==> config.mk <==
export PLATFORM = asap7
export DESIGN_NAME = instr_fetch
export DESIGN_NICKNAME = d
export VERILOG_FILES = /design/src/rtl/instr_fetch.sv
export SDC_FILE = /design/constraint.sdc
export NUM_CORES = 1
export LEC_CHECK = 0
export BUFFER_PORTS_ARGS = -buffer_cell BUFx2_ASAP7_75t_R
export CORE_MARGIN = 1
export CORE_UTILIZATION = 38
export CORNER = BC
export DETAILED_ROUTE_END_ITERATION = 8
export GPL_ROUTABILITY_DRIVEN = 0
export PLACE_DENSITY = 0.64
export SYNTH_ARGS = -nofsm -noshare
export SYNTH_HDL_FRONTEND = slang
export SYNTH_SLANG_ARGS = --single-unit
==> constraint.sdc <==
# times in ps, capacitances in fF
create_clock -name clk -period 220 [get_ports clk]
set_input_delay 11 -clock clk [delete_from_list [all_inputs] [get_ports clk]]
set_output_delay 11 -clock clk [all_outputs]
set_load 2 [all_outputs]
==> src/rtl/instr_fetch.sv <==
// rtl/instr_fetch.sv - instruction fetch stage: PC steering, imem req/ack, decode hand-off
//
// Purpose
//   Fetches the instruction at pc from instruction memory and holds it for decode.
//   Drives pcNext back into the external PC register: hold, step, or redirect on branch.
//   A branch that arrives while a request is outstanding marks the in-flight data as
//   stale (r_flush) so it is dropped when the memory finally answers.
//
// Ports
//   clk, reset                 clock / asynchronous active-low reset
//   pc, pcNext                 current PC in, next PC out (combinational)
//   imem_req, imem_addr        memory request and address (address stable while waiting)
//   imem_ack, imem_rdata       memory response strobe and instruction word
//   branch_taken/target        redirect pulse and destination from execute
//   inst_valid/inst/inst_pc    held instruction towards decode
//   inst_ready                 decode accepts the held instruction

module instr_fetch #(
    parameter int               WIDTH    = 32,
    parameter logic [WIDTH-1:0] RESET_PC = '0,
    parameter int               STEP     = 4
) (
    input  logic             clk,
    input  logic             reset,
    input  logic [WIDTH-1:0] pc,
    output logic [WIDTH-1:0] pcNext,
    output logic             imem_req,
    output logic [WIDTH-1:0] imem_addr,
    input  logic             imem_ack,
    input  logic [31:0]      imem_rdata,
    input  logic             branch_taken,
    input  logic [WIDTH-1:0] branch_target,
    output logic             inst_valid,
    output logic [31:0]      inst,
    output logic [WIDTH-1:0] inst_pc,
    input  logic             inst_ready
);

    typedef enum logic [1:0] {
        S_IDLE  = 2'd0,
        S_FETCH = 2'd1,
        S_WAIT  = 2'd2,
        S_HOLD  = 2'd3
    } state_t;

    state_t           r_state;
    logic             r_flush;
    logic [WIDTH-1:0] r_req_addr;
    logic             r_inst_valid;
    logic [31:0]      r_inst;
    logic [WIDTH-1:0] r_inst_pc;

    logic             w_req;
    logic [WIDTH-1:0] w_addr;
    logic             w_ack;

    // Request is a pure decode of the state register, so it is glitch free.
    // In FETCH the address comes straight from pc (loaded on the same edge that
    // entered FETCH); afterwards the latched copy keeps it stable until ack.
    always_comb begin
        w_req  = (r_state == S_FETCH) || (r_state == S_WAIT);
        w_addr = '0;
        if (r_state == S_FETCH) begin
            w_addr = pc;
        end else if (r_state == S_WAIT) begin
            w_addr = r_req_addr;
        end
        w_ack  = w_req && imem_ack;
    end

    always_comb begin
        pcNext = pc;
        if (!reset) begin
            pcNext = RESET_PC;
        end else if (branch_taken) begin
            pcNext = branch_target;
        end else if (w_ack && !r_flush) begin
            pcNext = pc + WIDTH'(STEP);
        end
    end

    always_ff @(posedge clk or negedge reset) begin
        if (!reset) begin
            r_state      <= S_IDLE;
            r_flush      <= 1'b0;
            r_req_addr   <= '0;
            r_inst_valid <= 1'b0;
            r_inst       <= '0;
            r_inst_pc    <= '0;
        end else begin
            case (r_state)
                S_IDLE: begin
                    r_state <= S_FETCH;
                end
                S_FETCH, S_WAIT: begin
                    if (r_state == S_FETCH) begin
                        r_req_addr <= pc;
                    end
                    if (imem_ack) begin
                        if (!r_flush && !branch_taken) begin
                            r_inst       <= imem_rdata;
                            r_inst_pc    <= w_addr;
                            r_inst_valid <= 1'b1;
                            r_state      <= S_HOLD;
                        end else begin
                            // Stale response: drop it and re-request at the new pc.
                            r_flush <= 1'b0;
                            r_state <= S_FETCH;
                        end
                    end else begin
                        // Memory still owns the old address; remember to discard its answer.
                        if (branch_taken) begin
                            r_flush <= 1'b1;
                        end
                        r_state <= S_WAIT;
                    end
                end
                S_HOLD: begin
                    // A branch squashes the held instruction even if decode takes it.
                    if (branch_taken || inst_ready) begin
                        r_inst_valid <= 1'b0;
                        r_state      <= S_FETCH;
                    end
                end
                default: begin
                    r_state <= S_IDLE;
                end
            endcase
        end
    end

    assign imem_req   = w_req;
    assign imem_addr  = w_addr;
    assign inst_valid = r_inst_valid;
    assign inst       = r_inst;
    assign inst_pc    = r_inst_pc;

endmodule

==> results of run 1 <==
cell usage after synthesis (8+ instances only):
library cell  number  area [sq um]
XOR2x1            17          2.97
AND4x2             8         0.933
INVx1             71          3.11
BUFx2             28          2.04
OAI21x1           64          7.46
AND4x1            14          1.43
AO21x1            38          3.32
DFFASRHQNx1      100          37.9
OA21x2            72          7.35
AND3x1            15          1.31
OA211x2            9          1.05
AND2x2            43          3.76
XOR2x2            11          1.76
NAND2x1           69          6.04
cell families after synthesis:
group                     count (synthesis)  synth area share, %
AOI/OAI and AO/OA                       186                 23.1
xor gates and xnor gates                 30                 5.99
buffers and inverters                   108                 7.28
DFF                                     100                 44.8
other                                     1               0.0516
and+or+nand+nor                         171                 18.8
placed cells by master, fill, tap and decap left out, types with 34 or more instances in the layout:
master | netlist | layout
TIEHIx1 | 1 | 100
AND2x2 | 43 | 42
BUFx3 | 5 | 106
INVx1 | 71 | 70
DFFASRHQNx1 | 100 | 100
OA21x2 | 72 | 72
BUFx2 | 28 | 313
NAND2x1 | 69 | 35
NAND2x2 | 0 | 34
AO21x1 | 38 | 38
OAI21x1 | 64 | 64
sequential cells by signal (all words and copies together), names as in the netlist:
| register | flops |
|---|---|
| r_flush | 1 |
| inst_valid | 1 |
| inst_pc | 32 |
| r_req_addr | 32 |
| r_state | 2 |
| inst | 32 |
final timing paths:
path	start	end	slack [ps]	depth (start not counted)
setup / recovery	r_state[1]$_DFFE_PN0P_	pcNext[21]	-37	6
setup reg to reg	r_state[1]$_DFFE_PN0P_	inst_pc[4]$_DFFE_PN0P_	5	7
hold reg to reg	r_req_addr[22]$_DFFE_PN0P_	r_req_addr[22]$_DFFE_PN0P_	40	1
min in group asynchronous	reset	r_req_addr[9]$_DFFE_PN0P_	20	3
hold / removal	pc[24]	r_req_addr[24]$_DFFE_PN0P_	3	5
max in group asynchronous	reset	inst[9]$_DFFE_PN0P_	169	3
metrics by stage:
step | worst slack, ps | hold WS (ps)
2_1_floorplan | 14.9 | -5.90
3_3_place_gp | 9.55 | 24.6
3_5_place_dp | 8.88 | 24.7
4_1_cts | -37.1 | 0.808
5_1_grt | -43.9 | 0.116
6_report | -37.5 | 2.70
power by group through the flow:
stage,Clock [uW],Combinational [uW],Sequential [uW]
after detailed placement,0,2050,1430
final,347,2660,1410
after global routing,372,2770,1430
after floorplan,0,1420,1420
after global placement,0,2040,1430
after CTS,354,2340,1410
worst max-delay path, cell delays in order, from the launching register on:
cell         delay, ps
DFFASRHQNx1         47
XOR2x2              34
AND4x2              39
AND4x2              30
XOR2x1              16
OA21x2              16
BUFx3               14
layout make-up:
| class | count | area [sq um] | share of cell area [%] |
|---|---|---|---|
| Clock buffer | 10 | 0.991 | 0.768 |
| Timing Repair Buffer | 436 | 35.5 | 27.5 |
| Tie cell | 100 | 4.37 | 3.39 |
| Inverter | 71 | 3.12 | 2.42 |
| Sequential cell | 100 | 37.9 | 29.4 |
| Multi-Input combinational cell | 387 | 43.6 | 33.8 |
| Tap cell | 110 | 3.21 | 2.48 |
| Clock inverter | 4 | 0.335 | 0.260 |
repair_timing:
| item | in CTS | in global routing |
|---|---|---|
| hold buffers | 134 | 0 |
| hold endpoints to repair | 108 | 0 |
| gates cloned | 1 | 4 |
| pin swaps | 29 | 33 |
| setup buffers | 8 | 33 |
| endpoints found under the setup margin | 59 | 64 |
| gates resized for setup | 63 | 61 |
layer usage:
layer	wire length (microns)	up-vias	track usage, %	share of wire [%]
M2	837	4101	22.3	36
M4	289	124	3.42	12
M3	1120	548	18.5	48
M5	100	0	3.08	4.3
M1	-	2849	-	-
M7	0	-	0	0
M6	0	0	0	0
==> flow_metrics.py, run 1 <==
metrics = {
    "place": {
        "dp_hpwl_microns": 1630,
        "placed_cells": 1024,
        "place_area_sq_um": 109,
        "portBuffers": 230,
    },
    "clock_tree": {
        "path_clk_slew_ps": 24,
        "clk_latency_ps": 50,
        "tritoncts": "built",
        "root_buffer": "BUFx4",
        "clockBufferDepth": 2,
        "htreeDepth": 3,
        "clock-sinks": 100,
        "cts_inserted_buffers": 9,
    },
    "global_routing": {
        "groute.usage.overall_pct": 9.59,
        "grt_pass1_wl_microns": 3570,
        "grt_start_max_net_pins": 38,
        "grt_pass1_vias": 6950,
        "gr-total-overflow": 0,
    },
    "cells_and_area": {
        "fill_cells": 1187,
        "fin_util_pct": 58.3,
        "area_growth_pct": 52.4,
        "fin_nets": 1206,
        "drive_gt1_share_pct": 58.4,
        "antenna_cells": 0,
        "final_cells": 1218,
        "final_area_sq_um": 129,
    },
    "synthesis": {
        "syn_area_sq_um": 84.7,
        "ys.flop_type": "DFFASRHQNx1",
        "synthCells": 596,
        "async_reset_ff_share_pct": 100,
        "yosysSeqAreaShare_pct": 44.8,
        "avgSynthCellArea_sq_um": 0.142,
        "ys_types": 30,
        "synth.yosys.warnings": 1,
        "synth_seq_cells": 100,
    },
    "setup_path": {
        "path_class": "flop to output pin",
        "critPathRequiredTime_ps": 209,
        "cp_max_fo": 7,
        "arrival_ps": 246,
        "crit_path_start_kind": "flop",
        "worstSetupEndpointType": "output pin",
    },
    "die": {
        "die_h_microns": 16.9,
        "coreArea_sq_um": 221,
        "start_util_pct": 38.3,
        "dieArea_sq_um": 287,
        "dieWidth_microns": 16.9,
        "rows": 55,
        "ioPinCount": 231,
    },
    "sta": {
        "setup_viol": 31,
        "maxSlewViolCount": 0,
        "tns_ps": -900,
        "period_share_pct": 117,
        "rsz0062_at_grt": "yes",
        "worst_pin_slew_ps": 86.7,
        "relSlewSlack_pct": 72.9,
        "hold_viol": 0,
        "finalWorstSetupSlack_ps": -37.5,
        "max_freq_mhz": 3880,
        "fin_skew_ps": 4.01,
        "fin_crit_ps": 257,
    },
    "pwr": {
        "seqPwrFrac_pct": 32.0,
        "combinationalPowerShare_pct": 60.2,
        "p_total_uw": 4420,
        "vdd_drop_max_mv": 7.92,
        "p_sw_share_pct": 39.6,
        "p_leak_uw": 0.0707,
        "p_sw_uw": 1750,
        "clkPwrFrac_pct": 7.9,
        "internal_power_uw": 2670,
        "p_per_area_nw_per_um2": 34200,
    },
    "routing": {
        "dr.pass1.iters": 4,
        "routed_via_density": 6.26,
        "drtIter0Drc": 162,
        "drc_errors": 0,
        "wl_per_cell_microns": 1.92,
        "drt.antenna.violating_nets": 0,
        "wirelength_microns": 2340,
        "vias": 7622,
    },
    "job": {
        "drv_cap": 0,
    },
    "status": {
        "outcome": "complete, but fails checks",
        "violations": "negative setup slack",
    },
    "worst_hold_path": {
        "hold_class": "input port to flop",
    },
}
Power figures use the tool's default switching activity.
==> run 2: changes to the inputs <==
- ABC_AREA: not set -> 1
- PLACE_DENSITY: 0.64 -> 0.63
==> run 2 against run 1 <==
The flow still finishes with violations (negative setup slack). Sequential share of layout area decreased by 2.7 points. Sequential cell count unchanged. Cell count rose by 13%. Combinational power decreased by 2%. Critical endpoint is now pcNext[22].
==> flow_metrics.py, run 2 <==
metrics = {
    "status": {
        "outcome": "complete, but fails checks",
        "violations": "negative setup slack",
    },
    "clock_tree": {
        "htreeDepth": 3,
        "clock-sinks": 100,
        "root_buffer": "BUFx4",
        "clk_latency_ps": 49,
        "tritoncts": "built",
        "path_clk_slew_ps": 24,
        "clockBufferDepth": 2,
        "cts_inserted_buffers": 9,
    },
    "sta": {
        "maxSlewViolCount": 0,
        "period_share_pct": 117,
        "fin_crit_ps": 258,
        "worst_pin_slew_ps": 72.1,
        "fin_skew_ps": 3.55,
        "hold_viol": 0,
        "relSlewSlack_pct": 77.5,
        "setup_viol": 94,
        "max_freq_mhz": 3870,
        "rsz0062_at_grt": "yes",
        "finalWorstSetupSlack_ps": -38.4,
        "tns_ps": -2066,
    },
    "global_routing": {
        "grt_pass1_vias": 7849,
        "groute.usage.overall_pct": 10.0,
        "grt_start_max_net_pins": 50,
        "grt_pass1_wl_microns": 3980,
        "gr-total-overflow": 0,
    },
    "synthesis": {
        "synth.most_common_cell": "AO21x1",
        "synthTopCellsByCount": "132 x AO21x1, 129 x INVx1, 104 x NOR2x1",
        "synth_top_area_cell": "DFFASRHQNx1",
        "synth.yosys.warnings": 1,
        "syn_area_sq_um": 93.3,
        "yosysSeqAreaShare_pct": 40.6,
        "ys.flop_type": "DFFASRHQNx1",
        "synthCells": 739,
        "avgSynthCellArea_sq_um": 0.126,
        "async_reset_ff_share_pct": 100,
        "ys_types": 28,
        "yosysTopAreaCellShare_pct": 40.6,
        "synth_seq_cells": 100,
        "synthTopCellsByArea": "DFFASRHQNx1 41%, AO21x1 12%, NOR2x1 9.8%",
    },
    "cells_and_area": {
        "layout_common_cells": "315 x BUFx2, 128 x INVx1, 123 x AO21x1",
        "final_area_sq_um": 142,
        "antenna_cells": 0,
        "fill_cells": 1262,
        "mostFrequentLayoutCell": "BUFx2",
        "area_growth_pct": 52.3,
        "fin_nets": 1356,
        "drive_gt1_share_pct": 48.0,
        "fin_util_pct": 59.1,
    },
    "pwr": {
        "seqPwrFrac_pct": 30.8,
        "p_per_area_nw_per_um2": 30200,
        "internal_power_uw": 2590,
        "p_leak_uw": 0.0786,
        "p_sw_uw": 1700,
        "combinationalPowerShare_pct": 60.7,
        "p_sw_share_pct": 39.6,
        "clkPwrFrac_pct": 8.5,
        "vdd_drop_max_mv": 10.5,
    },
    "setup_path": {
        "worstSetupEndpointType": "output pin",
        "path_class": "flop to output pin",
        "cp_max_fo": 6,
        "arrival_ps": 247,
        "crit_path_start_kind": "flop",
        "critPathRequiredTime_ps": 209,
    },
    "place": {
        "place_area_sq_um": 117,
        "dp_hpwl_microns": 1840,
        "portBuffers": 230,
    },
    "routing": {
        "drtIter0Drc": 131,
        "wirelength_microns": 2740,
        "vias": 8537,
        "routed_via_density": 6.22,
        "drt.antenna.violating_nets": 0,
        "wl_per_cell_microns": 2.00,
        "dr.pass1.iters": 6,
        "drc_errors": 0,
    },
    "die": {
        "rows": 57,
        "die_h_microns": 17.7,
        "coreArea_sq_um": 240,
        "start_util_pct": 38.8,
        "ioPinCount": 231,
        "dieArea_sq_um": 312,
        "dieWidth_microns": 17.7,
    },
    "job": {
        "drv_cap": 0,
    },
    "worst_hold_path": {
        "hold_class": "input port to flop",
    },
}
run 2: path summary, 6_finish.rpt:
| check | start | endpoint | slack [ps] | depth (start not counted) |
|---|---|---|---|---|
| setup / recovery | r_state[1]$_DFFE_PN0P_ | pcNext[22] | -38 | 9 |
| hold / removal | pc[24] | r_req_addr[24]$_DFFE_PN0P_ | 3 | 4 |
| setup reg to reg | r_state[1]$_DFFE_PN0P_ | inst[17]$_DFFE_PN0P_ | -22 | 12 |
| hold reg to reg | r_req_addr[17]$_DFFE_PN0P_ | r_req_addr[17]$_DFFE_PN0P_ | 48 | 2 |
| max in group asynchronous | reset | inst[23]$_DFFE_PN0P_ | 121 | 6 |
| min in group asynchronous | reset | r_flush$_DFFE_PN0P_ | 6 | 4 |
run 2: cell families after synthesis:
family                 synth area share [%]
AO/OA/AOI/OAI                          22.2
buffers and inverters                  10.8
AND/OR/NAND/NOR                        23.1
XOR/XNOR                               3.27
other                                0.0469
flip-flops                             40.6
run 2: timing repair:
item / CTS / global route
hold buffers: 145 / 1
gates resized for setup: 72 / 167
hold endpoints to repair: 112 / 1
cloned: 5 / 17
pin swaps: 11 / 64
setup buffers: 11 / 13
endpoints found under the setup margin: 62 / 126
run 2: metrics by stage:
step	cells	worst slack [ps]	total power [uW]	hold slack (ps)
global route	1373	-46.1	4440	1.02
finish	1373	-38.4	4290	2.78
floorplan	838	10.2	2740	-5.90
detailed placement	1169	16.6	3290	16.1
CTS	1345	-38.6	3880	0.0702
global placement	1169	18.2	3280	16.1
run 2: power groups by stage:
stage	combinational (uW)	sequential [uW]	clock (uW)
5_1_grt	2710	1340	388
3_3_place_gp	2000	1280	0
4_1_cts	2240	1270	371
3_5_place_dp	2000	1290	0
2_1_floorplan	1470	1270	0
6_report	2600	1320	366
run 2: critical path, stage by stage, from the launching register on:
cell	delay [ps]
DFFASRHQNx1	48
XOR2x2	32
NAND2x2	12
NOR2x2	13
NAND2x2	15
BUFx6f	18
NOR3x2	7
XNOR2x2	26
AOI21x1	9
BUFx3	15
run 2: area by class of cell:
cell class / instances / area, sq um / area share, %
well taps: 114 / 3.32 / 2.34
clock buffers: 10 / 0.991 / 0.698
multi-input cells: 466 / 48.9 / 34.4
clock inverters: 5 / 0.656 / 0.462
inverters: 130 / 5.77 / 4.06
repair buffers: 448 / 40.2 / 28.3
flip-flops and latches: 100 / 37.9 / 26.7
tie cells: 100 / 4.37 / 3.08
run 2: per-layer routing:
metal,up-vias,routed length [microns],track usage (%)
M1,3256,-,-
M2,4601,1010,22.8
M3,552,1310,20.1
M4,128,288,3.07
M5,0,128,2.98
M6,0,0,0
M7,-,0,0
==> run 3: changes to the inputs <==
- clock period: 220 -> 300 ps (I/O delays scaled with it)
==> run 3 against run 2 <==
The flow now finishes without violations. Die area unchanged. Combinational power down 40%. Cell count shrank 5.0%. Sequential share of layout area rose by 3.3 points. Utilization shrank 6.5 points. Register-to-register slack improved by 70 ps. Clock skew increased by 0.20 ps. Sequential power shrank 30%. Total power decreased by 36%. Critical path type unchanged. Largest power group unchanged. Critical endpoint is now pcNext[17]. Worst hold slack worse by 0.47 ps.
==> flow_metrics.py, run 3 (synthesis results as in run 2) <==
metrics = {
    "global_routing": {
        "grt_pass1_wl_microns": 3740,
        "groute.usage.overall_pct": 9.34,
        "gr-total-overflow": 0,
        "grt_pass1_vias": 7470,
        "grt_start_max_net_pins": 59,
    },
    "cells_and_area": {
        "final_area_sq_um": 126,
        "seq_area_sq_um": 37.9,
        "multiInputGateArea_sq_um": 45.4,
        "fill_cells": 1340,
        "area_growth_pct": 35.6,
        "antenna_cells": 0,
        "fin_nets": 1288,
        "drive_gt1_share_pct": 39.5,
        "layout_common_cells": "364 x BUFx2, 132 x AO21x1, 129 x INVx1",
        "mostFrequentLayoutCell": "BUFx2",
    },
    "die": {
        "dieArea_sq_um": 312,
        "ioPinCount": 231,
        "rows": 57,
        "coreArea_sq_um": 240,
        "start_util_pct": 38.8,
        "dieWidth_microns": 17.7,
        "die_h_microns": 17.7,
    },
    "sta": {
        "tns_ps": 0,
        "hold_ws_ps": 2.31,
        "period_share_pct": 96.0,
        "worst_pin_slew_ps": 158,
        "rsz0062_at_grt": "no",
        "setup_viol": 0,
        "maxSlewViolCount": 0,
        "max_freq_mhz": 3470,
        "fin_crit_ps": 288,
        "hold_viol": 0,
        "relSlewSlack_pct": 50.8,
        "fin_skew_ps": 3.75,
        "finalWorstSetupSlack_ps": 12.1,
    },
    "routing": {
        "drt.antenna.violating_nets": 0,
        "routed_via_density": 6.01,
        "drtIter0Drc": 113,
        "drc_errors": 0,
        "vias": 7846,
        "wirelength_microns": 2400,
        "wl_per_cell_microns": 1.84,
        "dr.pass1.iters": 3,
    },
    "place": {
        "post-place-ws_ps": 45.1,
        "place_area_sq_um": 115,
        "dp_hpwl_microns": 1800,
        "portBuffers": 230,
    },
    "setup_path": {
        "path_class": "flop to output pin",
        "cp_max_fo": 10,
        "worstSetupEndpointType": "output pin",
        "arrival_ps": 273,
        "rrSetupSlack_ps": 47,
        "critPathRequiredTime_ps": 285,
        "crit_path_start_kind": "flop",
    },
    "clock_tree": {
        "htreeDepth": 3,
        "tritoncts": "built",
        "clockBufferDepth": 2,
        "root_buffer": "BUFx4",
        "clock-sinks": 100,
        "path_clk_slew_ps": 25,
        "clk_latency_ps": 50,
        "cts_inserted_buffers": 9,
    },
    "status": {
        "outcome": "finished, final reports clean",
    },
    "pwr": {
        "vdd_drop_max_mv": 8.02,
        "p_leak_uw": 0.0607,
        "p_per_area_nw_per_um2": 21900,
    },
    "worst_hold_path": {
        "hold_class": "input port to flop",
    },
    "job": {
        "drv_cap": 0,
    },
}
-- run 3: where the power goes --
part / internal [uW] / switching [uW] / leakage (uW)
Clock: 99.3 / 177 / 0.00118
Sequential: 801 / 129 / 0.0113
Combinational: 763 / 798 / 0.0482
Total: 1660 / 1100 / 0.0607
-- run 3: what timing repair did --
item | 4_1_cts | 5_1_grt
resized for setup | 1 | 2
cloned | 0 | 0
setup endpoints to repair | 8 | 21
setup buffers | 1 | 0
pin swaps | 1 | 0
hold endpoints to repair | 83 | 0
hold buffers | 135 | 0
-- run 3: cell type report --
type / count / area share [%]
Tap cell: 114 / 2.63
Clock inverter: 5 / 0.357
Tie cell: 100 / 3.46
Multi-Input combinational cell: 466 / 35.9
Inverter: 130 / 4.52
Clock buffer: 10 / 0.865
Timing Repair Buffer: 380 / 22.3
Sequential cell: 100 / 30.0
-- run 3: routing by layer --
metal	global-route usage (%)	vias up	part of all wire (%)	wire length [microns]
M5	2.69	0	4.7	114
M6	0	0	0	0
M7	0	-	0	0
M3	18.3	444	46	1110
M4	2.87	122	9.7	234
M2	22.0	4160	39	948
M1	-	3120	-	-
-- run 3: per-stage QoR --
stage | std cells | power [uW] | util, %
after floorplan | 838 | 2010 | -
after global placement | 1154 | 2360 | 47.8
after detailed placement | 1154 | 2370 | 47.8
after CTS | 1305 | 2780 | 52.6
after global routing | 1305 | 2880 | 52.6
final | 1305 | 2770 | 52.6
-- run 3: worst max-delay path: stages, from the launching register on --
cell	delay, ps
DFFASRHQNx1	52
XOR2x2	36
NAND2x2	12
BUFx3	24
INVx3	16
AND4x1	25
XNOR2x2	26
AOI21x1	8
BUFx2	18
-- run 3: final timing paths --
path | from | end | cells after the start
min in group asynchronous | reset | inst_pc[25]$_DFFE_PN0P_ | 3
max reg2reg | r_state[0]$_DFFE_PN0P_ | inst[7]$_DFFE_PN0P_ | 8
max in group asynchronous | reset | inst[29]$_DFFE_PN0P_ | 3
min reg2reg | r_flush$_DFFE_PN0P_ | r_flush$_DFFE_PN0P_ | 1
max | r_state[0]$_DFFE_PN0P_ | pcNext[17] | 8
min | pc[3] | r_req_addr[3]$_DFFE_PN0P_ | 4
